### src/rtl/gf22_pad_input_conditioner.sv
// Conditions raw asynchronous pad inputs: 2-flop synchroniser, per-bit debounce filter,
// and single-cycle rise/fall pulses derived from the filtered level.
module gf22_pad_input_conditioner #(
    parameter int   NUM_INPUTS = 4,
    parameter int   CNT_WIDTH  = 8,
    parameter logic RESET_VAL  = 1'b0
) (
    input  logic                  clk_i,
    input  logic                  rst_ni,
    input  logic [NUM_INPUTS-1:0] pad_raw_i,
    input  logic [NUM_INPUTS-1:0] filter_en_i,
    input  logic [CNT_WIDTH-1:0]  debounce_cycles_i,
    output logic [NUM_INPUTS-1:0] sync_o,
    output logic [NUM_INPUTS-1:0] filt_o,
    output logic [NUM_INPUTS-1:0] rise_o,
    output logic [NUM_INPUTS-1:0] fall_o
);

    logic [NUM_INPUTS-1:0]                r_sync1;
    logic [NUM_INPUTS-1:0]                r_sync2;
    logic [NUM_INPUTS-1:0]                r_filt;
    logic [NUM_INPUTS-1:0]                r_prev;
    logic [NUM_INPUTS-1:0][CNT_WIDTH-1:0] r_cnt;

    logic [NUM_INPUTS-1:0]                w_filt_nxt;
    logic [NUM_INPUTS-1:0][CNT_WIDTH-1:0] w_cnt_nxt;

    // The >= compare lets a lowered threshold take effect on the very next edge,
    // and guarantees the counter clears before it could ever wrap.
    always_comb begin
        w_filt_nxt = r_filt;
        w_cnt_nxt  = r_cnt;
        for (int i = 0; i < NUM_INPUTS; i++) begin
            if (!filter_en_i[i]) begin
                w_filt_nxt[i] = r_sync2[i];
                w_cnt_nxt[i]  = '0;
            end else if (r_sync2[i] == r_filt[i]) begin
                w_cnt_nxt[i]  = '0;
            end else if (r_cnt[i] >= debounce_cycles_i) begin
                w_filt_nxt[i] = r_sync2[i];
                w_cnt_nxt[i]  = '0;
            end else begin
                w_cnt_nxt[i]  = r_cnt[i] + CNT_WIDTH'(1);
            end
        end
    end

    always_ff @(posedge clk_i or negedge rst_ni) begin
        if (!rst_ni) begin
            r_sync1 <= {NUM_INPUTS{RESET_VAL}};
            r_sync2 <= {NUM_INPUTS{RESET_VAL}};
            r_filt  <= {NUM_INPUTS{RESET_VAL}};
            r_prev  <= {NUM_INPUTS{RESET_VAL}};
            r_cnt   <= '0;
        end else begin
            r_sync1 <= pad_raw_i;
            r_sync2 <= r_sync1;
            r_filt  <= w_filt_nxt;
            r_prev  <= r_filt;
            r_cnt   <= w_cnt_nxt;
        end
    end

    assign sync_o = r_sync2;
    assign filt_o = r_filt;
    assign rise_o = r_filt & ~r_prev;
    assign fall_o = ~r_filt & r_prev;

endmodule

### config.mk
export PLATFORM = asap7
export DESIGN_NAME = gf22_pad_input_conditioner
export DESIGN_NICKNAME = d
export VERILOG_FILES = /design/src/rtl/gf22_pad_input_conditioner.sv
export SDC_FILE = /design/constraint.sdc
export NUM_CORES = 1
export LEC_CHECK = 0
export BUFFER_PORTS_ARGS = -buffer_cell BUFx2_ASAP7_75t_R
export CAP_MARGIN = 20
export CORE_MARGIN = 1
export CORE_UTILIZATION = 59
export CORNER = BC
export CTS_CLUSTER_DIAMETER = 50
export DETAILED_ROUTE_END_ITERATION = 16
export PLACE_DENSITY = 0.78
export RECOVER_POWER = 50
export SETUP_SLACK_MARGIN = 40.0
export SYNTH_ARGS = -nofsm -noshare
export SYNTH_HDL_FRONTEND = slang
export SYNTH_SLANG_ARGS = --single-unit
### constraint.sdc
# times in ps, capacitances in fF
create_clock -name clk_i -period 224 [get_ports clk_i]
set_input_delay 44.8 -clock clk_i [delete_from_list [all_inputs] [get_ports clk_i]]
set_output_delay 44.8 -clock clk_i [all_outputs]
set_load 2 [all_outputs]
---- Yosys cells after proc, flatten, opt, wreduce, memory -nomap -nowiden ----
Cells that the tools add are included.
word-level totals
  logic and storage cells ................. 63
  output and inout port bits .............. 16
  bits of input ports ..................... 18
  flip-flop bits (word level) ............. 48
cells by class
  add/sub/neg operators ................... 4
  magnitude comparators ................... 4
  bitwise logic cells ..................... 4
  reductions and logical operators ........ 4
  multiplexer cells ....................... 24
  equal/unequal tests ..................... 12
operator list
  cell                                           count
  two-way mux 8 bit                              12
  adder 8 x 1 -> 8 bit, second input constant    4
  >= comparator 8 bit                            4
  two-way mux 1 bit                              12
  AND 4 bit                                      2
  != test 2 x 1 -> 1 bit, second input constant  4
  != test 2 bit, second input constant           4
  NOT 4 bit                                      2
  AND reduction 2 bit                            4
  equality test 1 bit                            4

---- Depth between registers and ports, before layout ----
Gate-level depths: netlist of run 1.
  depth after elaboration ................. 4
  depth in mapped cells ................... 5
  depth with buffers taken out ............ 4

---- Worst setup path before layout of run 1 ----
OpenSTA, ideal clock, no wires.
  path kind ............................... register -> register
  start ................................... reg r_cnt[17] in the netlist's numbering
  end ..................................... reg r_cnt[22] in the netlist's numbering
  required time ........................... 209.0 ps
  path buffers ............................ 0
  data arrival time ....................... 164.7 ps
  slack ................................... 44.3 ps
  library setup time ...................... 15.0 ps
  stages on the path, launching flop included .. 5
  path through ............................ DFFASRHQNx1 OR4x1 OR3x1 XOR2x2 AND4x1
RTL lines
  what                      line  text
  start: declaration        23    logic [NUM_INPUTS-1:0][CNT_WIDTH-1:0] r_cnt;
  start signal: assignment  60    r_cnt <= w_cnt_nxt;

---- Worst setup path after layout of run 1 ----
  start ................................... reg r_filt[3], in the netlist filt_o[3]
  end ..................................... out rise_o[3]
between the ends
  cells in the longest elaborated chain, start to end .. 1
RTL lines
  what                      line  text
  start: declaration        21    logic [NUM_INPUTS-1:0] r_filt;
  start signal: assignment  52    r_filt <= {NUM_INPUTS{RESET_VAL}};
  start signal: assignment  58    r_filt <= w_filt_nxt;
  AND 4 bit                 66    assign rise_o = r_filt & ~r_prev;
  end: declaration          15    output logic [NUM_INPUTS-1:0] rise_o,
Every way passes these cells.

==> load_flow_metrics.sql, run 1 <==
INSERT INTO impl_metrics (metric_group, metric, value, unit) VALUES
('outcome', 'outcome', 'complete, no violations', ''),
('power_and_ir_drop', 'cellPowerDensity', '11000', 'nW/um2'),
('sta', 'rsz_0062_raised_after_global_routing', 'no', ''),
('clock_network', 'clock-root-buffer', 'BUFx2_ASAP7_75t_R', ''),
('yosys', 'synth_largest_type_area_fraction', '42.2', '%'),
('floorplan', 'core', '71.0', 'um2'),
('sta', 'period_needed', '179', 'ps'),
('yosys', 'synth_flop_cell', 'DFFASRHQNx1_ASAP7_75t_R', ''),
('run', 'drv_cap', '0', ''),
('sta', 'fin_setup_tns', '0', 'ps'),
('sta', 'total_count_of_max_transition_violations_in_the_final_report', '0', ''),
('floorplan', 'initial_utilization', '60.8', '%'),
('power_and_ir_drop', 'static-leakage-power', '25.6', 'nW'),
('worst_setup_path', 'worst_setup_path_end_kind', 'output pin', ''),
('power_and_ir_drop', 'peakVddDrop', '0.00319', 'V'),
('route', 'route.detailed.wl_per_inst', '1.75', 'um'),
('floorplan', 'design.portCount', '34', ''),
('placed_design', 'place.detailed.hpwl', '575', 'um'),
('cells_and_area', 'layout_common_cells', 'DFFASRHQNx1_ASAP7_75t_R, TIEHIx1_ASAP7_75t_R, BUFx2_ASAP7_75t_R', ''),
('yosys', 'synth_cell_type_count', '29', ''),
('route', 'routed_wl', '761', 'um'),
('yosys', 'avgSynthCellArea', '0.158', 'um2'),
('global_route', 'grt_start_max_net_pins', '27', ''),
('sta', 'final_critical_path_setup_slack', '44.5', 'ps'),
('route', 'post-route-drc-count', '0', ''),
('worst_setup_path', 'cp-start-kind', 'flop', ''),
('worst_setup_path', 'slack_of_the_worst_reg_to_reg_path', '45', 'ps'),
('yosys', 'synth_area_leader_cell', 'DFFASRHQNx1_ASAP7_75t_R', ''),
('sta', 'worst-slew-pin-transition', '85.3', 'ps'),
('sta', 'max_freq', '5.57', 'GHz'),
('global_route', 'first_pass_grt_wire_length', '1250', 'um'),
('clock_network', 'cts_tree', 'done', ''),
('yosys', 'synth.top_cells.by_area', 'DFFASRHQNx1_ASAP7_75t_R, XOR2x2_ASAP7_75t_R, AND4x1_ASAP7_75t_R, XNOR2x1_ASAP7_75t_R, AND2x2_ASAP7_75t_R', ''),
('clock_network', 'cts_buffers', '5', ''),
('yosys', 'synth_compound_area_share', '15.4', '%'),
('sta', 'fin_skew', '3.74', 'ps'),
('sta', 'max_slew_margin', '73.3', '%'),
('sta', 'hold_viol_final', '0', ''),
('route', 'dr_total_vias', '3056', ''),
('clock_network', 'ctsLongestPathBuffers', '2', ''),
('worst_setup_path', 'timing.critical_path.from', 'filt_o[3]', ''),
('yosys', 'synthSimpleGateAreaFrac', '24.7', '%'),
('worst_setup_path', 'worst_r2r_endpoint', 'r_cnt[6]', ''),
('placed_design', 'io_buffers', '33', ''),
('worst_setup_path', 'worst_ep_arrival_time', '135', 'ps'),
('global_route', 'grt_util_all_layers', '8.58', '%'),
('floorplan', 'die_w', '10.6', 'um'),
('clock_network', 'clock_sinks', '48', ''),
('worst_setup_path', 'ff2ff_path_depth', '4', ''),
('placed_design', 'worst_setup_slack_post_dpl', '30.8', 'ps'),
('route', 'detailedRoute.firstPassIterationCount', '3', ''),
('clock_network', 'clkSlewWorstSetupHoldPaths', '29', 'ps'),
('yosys', 'syn-cell-area', '43.2', 'um2'),
('placed_design', 'place_congestion', '0.572', ''),
('worst_setup_path', 'regToRegStartpoint', 'r_cnt[3]', ''),
('yosys', 'synth.ff_latch_count', '48', ''),
('clock_network', 'cts.htree.levels', '2', ''),
('floorplan', 'floorplan.die.height', '10.6', 'um'),
('yosys', 'synth_seq_area_share', '42.2', '%'),
('yosys', 'synth_comb_area_leader', 'simple AND/OR/NAND/NOR gates', ''),
('worst_setup_path', 'required', '179', 'ps'),
('yosys', 'syn_inst', '273', ''),
('sta', 'setup_viol', '0', ''),
('cells_and_area', 'multi_input_comb_area', '23.1', 'um2'),
('route', 'drtAntennaViolNets', '0', ''),
('clock_network', 'worst_skew_pair.late_latency', '40', 'ps'),
('global_route', 'grt_pass1_vias', '2835', ''),
('cells_and_area', 'area_delta_synth_final', '17.8', '%'),
('cells_and_area', 'finish.net_count', '393', ''),
('cells_and_area', 'final-seq-area', '18.2', 'um2'),
('cells_and_area', 'insertedDiodeCount', '0', '');
## registers in the layout (all words and copies together) (netlist names)
register / flops
r_prev: 4
filt_o: 4
r_sync1: 4
sync_o: 4
r_cnt: 32
## cell usage after synthesis (all sizes together), types with 12 or more instances
library cell,number
XNOR2,12
OAI21,12
BUF,12
XOR2,20
DFFASRHQN,48
OR3,12
AND2,16
AND4,20
AO21,20
OR4,12
AND3,12
INV,12
## critical path, stage by stage (launching register included)
cell and delay, ps:
DFFASRHQNx1_ASAP7_75t_R 47, INVx1_ASAP7_75t_R 15, AND2x2_ASAP7_75t_R 19, BUFx2_ASAP7_75t_R 15
## metal layers
metal	vias to the layer above	track usage (%)	wire, um
M7	-	0	0
M5	0	1.82	18
M6	0	0	0
M3	180	18.5	400
M4	24	2.19	69
M2	1699	19.0	273
M1	1153	-	-
## repair_timing
| action | CTS | global route |
|---|---|---|
| hold buffers | 4 | 0 |
| endpoints found under the hold margin | 4 | 0 |
| setup buffers | 10 | 4 |
| gates resized for setup | 0 | 3 |
| endpoints found under the setup margin | 12 | 7 |
| pin swaps | 0 | 0 |
## worst min path at each step
| stage | endpoint | slack, ps | depth (start not counted) |
|---|---|---|---|
| floorplan | filt_o[0] | 28 | 0 |
| global placement | sync_o[2] | 31 | 1 |
| detailed placement | sync_o[0] | 31 | 1 |
| CTS | r_sync1[1] | 11 | 2 |
| global route | r_cnt[25] | 9 | 1 |
| finish | r_cnt[25] | 7 | 1 |
## kinds of logic after synthesis
logic type | Yosys count
simple gates | 108
compound gates | 56
flops | 48
xor+xnor | 32
buf+inv | 24
fa+ha+maj | 4
other cells | 1
## through the flow
step	utilization, %	hold slack (ps)	power [mW]	std cells	cell area, um2
2_1_floorplan	-	27.9	0.388	320	45.2
3_3_place_gp	69.1	31.1	0.430	412	49.0
3_5_place_dp	69.1	31.4	0.432	412	49.0
4_1_cts	71.2	11.2	0.560	431	50.5
5_1_grt	71.7	8.79	0.577	435	50.9
6_report	71.7	7.39	0.559	435	50.9
## where the power goes
| part | leakage, nW | switching (mW) | internal (mW) |
|---|---|---|---|
| sequential | 5.17 | 0.0122 | 0.236 |
| clock | 0.217 | 0.0936 | 0.0306 |
| combinational | 20.2 | 0.0977 | 0.0893 |
| total | 25.6 | 0.204 | 0.355 |
## cell type report
cell class | count | area share, %
Clock buffer | 5 | 0.717
Inverter | 12 | 1.12
Multi-Input combinational cell | 200 | 45.5
Sequential cell | 48 | 35.8
Tap cell | 62 | 3.56
Tie cell | 48 | 4.13
Timing Repair Buffer | 60 | 9.23
Power figures use the tool's default switching activity.
==> run 2: changes to the inputs <==
ABC_AREA = 1   (was default)
CORE_UTILIZATION = 60   (was 59)
PLACE_DENSITY = 0.79   (was 0.78)
clock period = 185 ps   (was 224 ps; I/O delays follow)
==> run 2 against run 1 <==
Compared with the run above:
- sequential share of layout area fell by 5.9 points
- utilization rose by 8.5 points
- non-clock buffer count rose by 59
- via count rose by 6.2%
- cell count rose by 30%
- global-route usage rose by 0.23 points
- critical path type unchanged
- total power rose by 20%
- worst setup slack got worse by 31 ps
- register-to-register slack got worse by 28 ps
- largest power group unchanged
- combinational power rose by 29%
==> load_flow_metrics.sql, run 2 <==
INSERT INTO impl_metrics (metric_group, metric, value, unit) VALUES
('route', 'dr_total_vias', '3244', ''),
('route', 'routed_wl', '833', 'um'),
('route', 'detailedRoute.firstPassIterationCount', '2', ''),
('route', 'post-route-drc-count', '0', ''),
('yosys', 'avgSynthCellArea', '0.141', 'um2'),
('route', 'detailedRoute.firstIterationViolations', '32', ''),
('global_route', 'first_pass_grt_wire_length', '1380', 'um'),
('floorplan', 'floorplan.die_area', '118', 'um2'),
('worst_setup_path', 'worst_setup_path_end_kind', 'output pin', ''),
('cells_and_area', 'area_delta_synth_final', '29.7', '%'),
('sta', 'fin_skew', '3.12', 'ps'),
('run', 'drv_cap', '0', ''),
('worst_setup_path', 'worst-setup-path-type', 'flop to output pin', ''),
('clock_network', 'clock-root-buffer', 'BUFx2_ASAP7_75t_R', ''),
('cells_and_area', 'layout_common_cells', 'BUFx3_ASAP7_75t_R, NOR2x1_ASAP7_75t_R, DFFASRHQNx1_ASAP7_75t_R, TIEHIx1_ASAP7_75t_R, NAND2x1_ASAP7_75t_R', ''),
('sta', 'finalHoldWorstSlack', '0.924', 'ps'),
('global_route', 'globalRouteOverflowTotal', '0', ''),
('sta', 'timing.final.crit_share', '92.7', '%'),
('cells_and_area', 'proportion_of_layout_cells_with_a_drive_suffix_above_1', '39.2', '%'),
('power_and_ir_drop', 'total_power', '670', 'uW'),
('route', 'route.detailed.wl_per_inst', '1.48', 'um'),
('outcome', 'outcome', 'complete, no violations', ''),
('cells_and_area', 'post_layout_nonfiller_instances', '564', ''),
('yosys', 'synth_seq_area_share', '38.7', '%'),
('route', 'drtAntennaViolNets', '0', ''),
('sta', 'max_freq', '5.83', 'GHz'),
('sta', 'setup_viol', '0', ''),
('cells_and_area', 'layout_commonest_cell', 'BUFx3_ASAP7_75t_R', ''),
('sta', 'total_count_of_max_transition_violations_in_the_final_report', '0', ''),
('floorplan', 'std_cell_rows', '32', ''),
('yosys', 'synth.top_cells.by_area', 'DFFASRHQNx1_ASAP7_75t_R, NOR2x1_ASAP7_75t_R, XOR2x2_ASAP7_75t_R, NAND2x1_ASAP7_75t_R, INVx1_ASAP7_75t_R', ''),
('sta', 'fin_setup_tns', '0', 'ps'),
('yosys', 'asyncSetResetFlopFracSynth', '100', '%'),
('yosys', 'synth_flop_cell', 'DFFASRHQNx1_ASAP7_75t_R', ''),
('worst_setup_path', 'required', '148', 'ps'),
('clock_network', 'clock_sinks', '48', ''),
('clock_network', 'cts_buffers', '5', ''),
('cells_and_area', 'finish.net_count', '520', ''),
('yosys', 'yosys-top-cells-count', 'NOR2x1_ASAP7_75t_R, DFFASRHQNx1_ASAP7_75t_R, INVx1_ASAP7_75t_R, NAND2x1_ASAP7_75t_R, XOR2x2_ASAP7_75t_R', ''),
('clock_network', 'ctsLongestPathBuffers', '2', ''),
('placed_design', 'numPlacedInstances', '488', ''),
('yosys', 'syn_inst', '334', ''),
('clock_network', 'clkSlewWorstSetupHoldPaths', '28', 'ps'),
('yosys', 'synthesis.yosys.warnings', '1', ''),
('global_route', 'grt_start_max_net_pins', '21', ''),
('floorplan', 'design.portCount', '34', ''),
('route', 'via_per_inst', '5.75', ''),
('worst_setup_path', 'ff2ff_path_depth', '7', ''),
('power_and_ir_drop', 'peakVddDrop', '0.00344', 'V'),
('yosys', 'synth_cell_type_count', '23', ''),
('yosys', 'synth_largest_type_area_fraction', '38.7', '%'),
('sta', 'max_slew_margin', '79.5', '%'),
('worst_setup_path', 'critical_path.max_fanout', '5', ''),
('yosys', 'syn-cell-area', '47.0', 'um2'),
('yosys', 'synth.most_common_cell', 'NOR2x1_ASAP7_75t_R', ''),
('cells_and_area', 'insertedDiodeCount', '0', ''),
('floorplan', 'die_w', '10.9', 'um'),
('placed_design', 'place.detailed.hpwl', '579', 'um'),
('global_route', 'grt_pass1_vias', '3155', ''),
('yosys', 'synth.ff_latch_count', '48', ''),
('sta', 'period_needed', '172', 'ps'),
('worst_setup_path', 'cp-start-kind', 'flop', ''),
('worst_setup_path', 'worst_ep_arrival_time', '135', 'ps'),
('power_and_ir_drop', 'cellPowerDensity', '11000', 'nW/um2'),
('cells_and_area', 'reg_with_most_ffs', 'r_cnt', ''),
('worst_setup_path', 'slack_of_the_worst_reg_to_reg_path', '17', 'ps'),
('clock_network', 'worst_skew_pair.late_latency', '40', 'ps'),
('power_and_ir_drop', 'static-leakage-power', '35.7', 'nW'),
('sta', 'hold_viol_final', '0', ''),
('sta', 'rsz_0062_raised_after_global_routing', 'yes', ''),
('floorplan', 'core', '76.0', 'um2'),
('min_path', 'min-delay-path-class', 'input pin to asynchronous set/reset pin', ''),
('yosys', 'synth_area_leader_cell', 'DFFASRHQNx1_ASAP7_75t_R', ''),
('placed_design', 'place_congestion', '0.521', ''),
('worst_setup_path', 'regToRegStartpoint', 'r_cnt[31]', ''),
('placed_design', 'io_buffers', '33', ''),
('clock_network', 'cts.htree.levels', '2', ''),
('cells_and_area', 'largest_register_ff_count', '32', ''),
('clock_network', 'cts_tree', 'done', ''),
('sta', 'worst-slew-pin-transition', '65.8', 'ps'),
('worst_setup_path', 'worst_r2r_endpoint', 'r_cnt[25]', ''),
('global_route', 'grt_util_all_layers', '8.81', '%'),
('floorplan', 'floorplan.die.height', '10.9', 'um'),
('floorplan', 'initial_utilization', '61.8', '%');
-- run 2: how the worst max path moves through the flow --
stage	slack [ps]	from	endpoint	cells after the start
floorplan	11	r_cnt[9]	r_cnt[15]	6
global placement	-0.5	debounce_cycles_i[7]	r_cnt[26]	7
detailed placement	-3	debounce_cycles_i[7]	r_cnt[25]	7
CTS	13	filt_o[2]	rise_o[2]	3
global route	9	filt_o[3]	rise_o[3]	3
finish	13	filt_o[2]	rise_o[2]	3
-- run 2: worst max-delay path: stages (launching register included) --
cell and delay, ps:
DFFASRHQNx1_ASAP7_75t_R 51, INVx2_ASAP7_75t_R 14, AND2x2_ASAP7_75t_R 16, BUFx3_ASAP7_75t_R 13
-- run 2: layout make-up --
class	instances	area, um2
Clock buffer	5	0.365
Fill cell	366	15.1
Inverter	49	2.23
Multi-Input combinational cell	231	26.0
Sequential cell	48	18.2
Tap cell	64	1.87
Tie cell	48	2.10
Timing Repair Buffer	119	10.2
-- run 2: what timing repair did --
action                                  4_1_cts  5_1_grt
setup buffers                                56       11
resized for setup                            16        3
endpoints found under the hold margin         4        0
endpoints found under the setup margin       52       52
pin swaps                                    36       15
hold buffers                                  4        0
-- run 2: routing by layer --
| metal | up-vias | track usage [%] | wire length [um] |
|---|---|---|---|
| M1 | 1299 | - | - |
| M2 | 1775 | 18.6 | 296 |
| M3 | 146 | 19.9 | 457 |
| M4 | 24 | 1.87 | 56 |
| M5 | 0 | 2.08 | 22 |
| M6 | 0 | 0 | 0 |
| M7 | - | 0 | 0 |
-- run 2: report_power, final --
group	switching (mW)	internal, mW	leakage [nW]
clock	0.111	0.0371	0.217
sequential	0.0114	0.270	5.15
combinational	0.126	0.115	30.3
-- run 2: cell families (layout without fill, tap and decap cells) --
| family | after synthesis | in the layout | share of synthesized area [%] |
|---|---|---|---|
| adder cells (fa/ha/maj) | 4 | 4 | 1.12 |
| other | 1 | 48 | 0.0931 |
| flip-flops | 48 | 48 | 38.7 |
| AO/OA/AOI/OAI | 39 | 39 | 9.21 |
| AND/OR/NAND/NOR | 150 | 150 | 31.9 |
| XOR/XNOR | 38 | 38 | 13.0 |
| buffers and inverters | 54 | 173 | 5.92 |
-- run 2: per-stage QoR --
| step | instance area [um2] | worst slack (ps) | utilization (%) |
|---|---|---|---|
| floorplan | 49.1 | 11.2 | - |
| global placement | 54.1 | -0.538 | 71.1 |
| detailed placement | 54.1 | -2.91 | 71.1 |
| CTS | 60.0 | 12.8 | 78.8 |
| global route | 61.0 | 9.49 | 80.2 |
| finish | 61.0 | 13.5 | 80.2 |
==> run 3: changes to the inputs <==
CTS_BUF_LIST = BUFx8_ASAP7_75t_R   (was default)
==> run 3 against run 2 <==
Compared with the run above:
- critical path depth is 3 higher
- total power is 15% higher
- flip-flop and latch count stayed put
- hold slack better by 5.7 ps
- wire length is 4.6% higher
- sequential share of layout area is 0.51 points lower
- critical endpoint is now r_cnt[21]
==> load_flow_metrics.sql, run 3 (synthesis gave the netlist of run 2 again) <==
INSERT INTO impl_metrics (metric_group, metric, value, unit) VALUES
('worst_setup_path', 'worst_r2r_endpoint', 'r_cnt[21]', ''),
('placed_design', 'numPlacedInstances', '488', ''),
('power_and_ir_drop', 'power.combinational.fraction', '32.0', '%'),
('cells_and_area', 'largest_register_ff_count', '32', ''),
('power_and_ir_drop', 'cellPowerDensity', '12400', 'nW/um2'),
('clock_network', 'cts.htree.levels', '2', ''),
('route', 'drtAntennaViolNets', '0', ''),
('cells_and_area', 'stdcell_area', '62.0', 'um2'),
('worst_setup_path', 'cp-start-kind', 'flop', ''),
('worst_setup_path', 'worstPathCellList', 'XOR2x2 -> NAND2x2 -> INVx2 -> AOI21x1 -> NAND3x2 -> NOR2x1', ''),
('cells_and_area', 'layout_common_cells', 'BUFx3_ASAP7_75t_R, NOR2x1_ASAP7_75t_R, DFFASRHQNx1_ASAP7_75t_R, TIEHIx1_ASAP7_75t_R, NAND2x1_ASAP7_75t_R', ''),
('sta', 'fin_setup_tns', '0', 'ps'),
('sta', 'period_needed', '167', 'ps'),
('route', 'wl_m3', '488', 'um'),
('power_and_ir_drop', 'peakVddDrop', '0.00421', 'V'),
('clock_network', 'clock-root-buffer', 'BUFx8_ASAP7_75t_R', ''),
('cells_and_area', 'proportion_of_layout_cells_with_a_drive_suffix_above_1', '40.1', '%'),
('cells_and_area', 'final-seq-area', '18.2', 'um2'),
('cells_and_area', 'reg_with_most_ffs', 'r_cnt', ''),
('global_route', 'grt_start_max_net_pins', '21', ''),
('route', 'via_per_inst', '5.86', ''),
('cells_and_area', 'layout_commonest_cell', 'BUFx3_ASAP7_75t_R', ''),
('floorplan', 'std_cell_rows', '32', ''),
('worst_setup_path', 'worst_ep_arrival_time', '199', 'ps'),
('sta', 'max_freq', '5.98', 'GHz'),
('worst_setup_path', 'critical_path.max_fanout', '6', ''),
('route', 'routed-wl-m4', '57', 'um'),
('cells_and_area', 'multi_input_comb_area', '26.0', 'um2'),
('sta', 'total_count_of_max_transition_violations_in_the_final_report', '0', ''),
('power_and_ir_drop', 'total_power', '768', 'uW'),
('sta', 'hold_viol_final', '0', ''),
('power_and_ir_drop', 'clock_power_share', '31.0', '%'),
('sta', 'timing.final.crit_share', '90.4', '%'),
('global_route', 'globalRouteOverflowTotal', '0', ''),
('sta', 'rsz_0062_raised_after_global_routing', 'yes', ''),
('floorplan', 'die_w', '10.9', 'um'),
('run', 'drv_cap', '0', ''),
('placed_design', 'place_congestion', '0.521', ''),
('worst_setup_path', 'ff2ff_path_depth', '6', ''),
('route', 'routed_wl', '871', 'um'),
('worst_setup_path', 'worst-setup-path-type', 'flop to flop', ''),
('floorplan', 'core', '76.0', 'um2'),
('worst_setup_path', 'critical_path_depth', '6', ''),
('worst_setup_path', 'worst_setup_path_end_kind', 'flop', ''),
('route', 'dr_total_vias', '3341', ''),
('cells_and_area', 'finish.net_count', '526', ''),
('power_and_ir_drop', 'power_switching', '255', 'uW'),
('worst_setup_path', 'crit_path_max_incr_delay', '49', 'ps'),
('sta', 'finalHoldWorstSlack', '6.65', 'ps'),
('route', 'route.detailed.wl_per_inst', '1.53', 'um'),
('sta', 'fin_skew', '2.11', 'ps'),
('worst_setup_path', 'critical-path-slowest-cell', 'DFFASRHQNx1_ASAP7_75t_R', ''),
('route', 'drt-m2-wl', '303', 'um'),
('sta', 'max_slew_margin', '78.5', '%'),
('worst_setup_path', 'required', '217', 'ps'),
('clock_network', 'clock_sinks', '48', ''),
('worst_setup_path', 'slack_of_the_worst_reg_to_reg_path', '18', 'ps'),
('global_route', 'first_pass_grt_wire_length', '1400', 'um'),
('route', 'post-route-drc-count', '0', ''),
('worst_setup_path', 'cpLargestDelayFamily', 'simple AND/OR/NAND/NOR gates', ''),
('placed_design', 'postPlaceCellArea', '54.1', 'um2'),
('clock_network', 'cts_tree', 'done', ''),
('floorplan', 'floorplan.die.height', '10.9', 'um'),
('route', 'detailedRoute.firstIterationViolations', '39', ''),
('cells_and_area', 'filler_instances', '347', ''),
('power_and_ir_drop', 'swShare', '33.2', '%'),
('placed_design', 'place.detailed.hpwl', '579', 'um'),
('clock_network', 'cts_buffers', '5', ''),
('power_and_ir_drop', 'static-leakage-power', '37.0', 'nW'),
('power_and_ir_drop', 'internal_power', '514', 'uW'),
('sta', 'setup_viol', '0', ''),
('clock_network', 'worst_skew_pair.late_latency', '37', 'ps'),
('clock_network', 'clkSlewWorstSetupHoldPaths', '12', 'ps'),
('floorplan', 'floorplan.die_area', '118', 'um2'),
('route', 'detailedRoute.firstPassIterationCount', '3', ''),
('global_route', 'grt_pass1_vias', '3192', ''),
('placed_design', 'io_buffers', '33', ''),
('cells_and_area', 'insertedDiodeCount', '0', ''),
('min_path', 'min-delay-path-class', 'input pin to asynchronous set/reset pin', ''),
('worst_setup_path', 'path_buf_inv', '1', ''),
('floorplan', 'design.portCount', '34', ''),
('global_route', 'grt_util_all_layers', '8.99', '%'),
('cells_and_area', 'post_layout_nonfiller_instances', '570', ''),
('clock_network', 'ctsLongestPathBuffers', '2', ''),
('sta', 'worst-slew-pin-transition', '68.9', 'ps'),
('cells_and_area', 'area_delta_synth_final', '31.9', '%'),
('power_and_ir_drop', 'seqPwrFrac', '37.0', '%'),
('worst_setup_path', 'regToRegStartpoint', 'r_cnt[22]', ''),
('floorplan', 'initial_utilization', '61.8', '%'),
('outcome', 'outcome', 'complete, no violations', '');
-- run 3: cell count changes in the layout (fill, tap and decap cells not counted), sizes merged --
cell  before  now
BUF      124  130
-- run 3: worst reg2reg max path: stages (launching register included) --
cell,delay (ps)
DFFASRHQNx1_ASAP7_75t_R,49
XOR2x2_ASAP7_75t_R,32
NAND2x2_ASAP7_75t_R,8
INVx2_ASAP7_75t_R,6
AOI21x1_ASAP7_75t_R,21
NAND3x2_ASAP7_75t_R,31
NOR2x1_ASAP7_75t_R,15
-- run 3: worst max-delay path by stage --
stage / startpoint / to
3_3_place_gp: debounce_cycles_i[7] / r_cnt[26]
5_1_grt: r_cnt[26] / r_cnt[25]
3_5_place_dp: debounce_cycles_i[7] / r_cnt[25]
4_1_cts: filt_o[2] / rise_o[2]
2_1_floorplan: r_cnt[9] / r_cnt[15]
6_report: r_cnt[22] / r_cnt[21]
-- run 3: metrics by stage --
stage / setup WS (ps) / utilization, %
5_1_grt: 12.9 / 81.6
3_5_place_dp: -2.91 / 71.1
6_report: 17.8 / 81.6
2_1_floorplan: 11.2 / -
3_3_place_gp: -0.538 / 71.1
4_1_cts: 20.0 / 79.4
-- run 3: timing repair --
item	CTS	global route
resized for setup	15	6
gates cloned	0	0
hold buffers	4	0
setup buffers	56	17
setup endpoints to repair	52	52
pin swaps	42	34
hold endpoints to repair	4	0
-- run 3: layout make-up --
type                       instances  share of cell area, %
clock buffer                       5                   1.41
inverter                          49                   3.60
multi-input combinational        231                   42.0
sequential                        48                   29.3
tap                               64                   3.01
tie                               48                   3.39
timing repair buffer             125                   17.3
-- run 3: routing by layer --
layer	GRT usage [%]	vias to the layer above	part of all wire (%)
M1	-	1311	-
M2	18.7	1851	35
M3	20.6	158	56
M4	1.87	21	6.5
M5	2.19	0	2.4
M6	0	0	0
M7	0	-	0
-- run 3: power by group through the flow --
stage	registers [mW]	clock network, mW	logic [mW]
3_5_place_dp	0.291	0	0.194
6_report	0.284	0.238	0.246
5_1_grt	0.285	0.250	0.256
2_1_floorplan	0.293	0	0.145
4_1_cts	0.284	0.242	0.234
3_3_place_gp	0.291	0	0.193
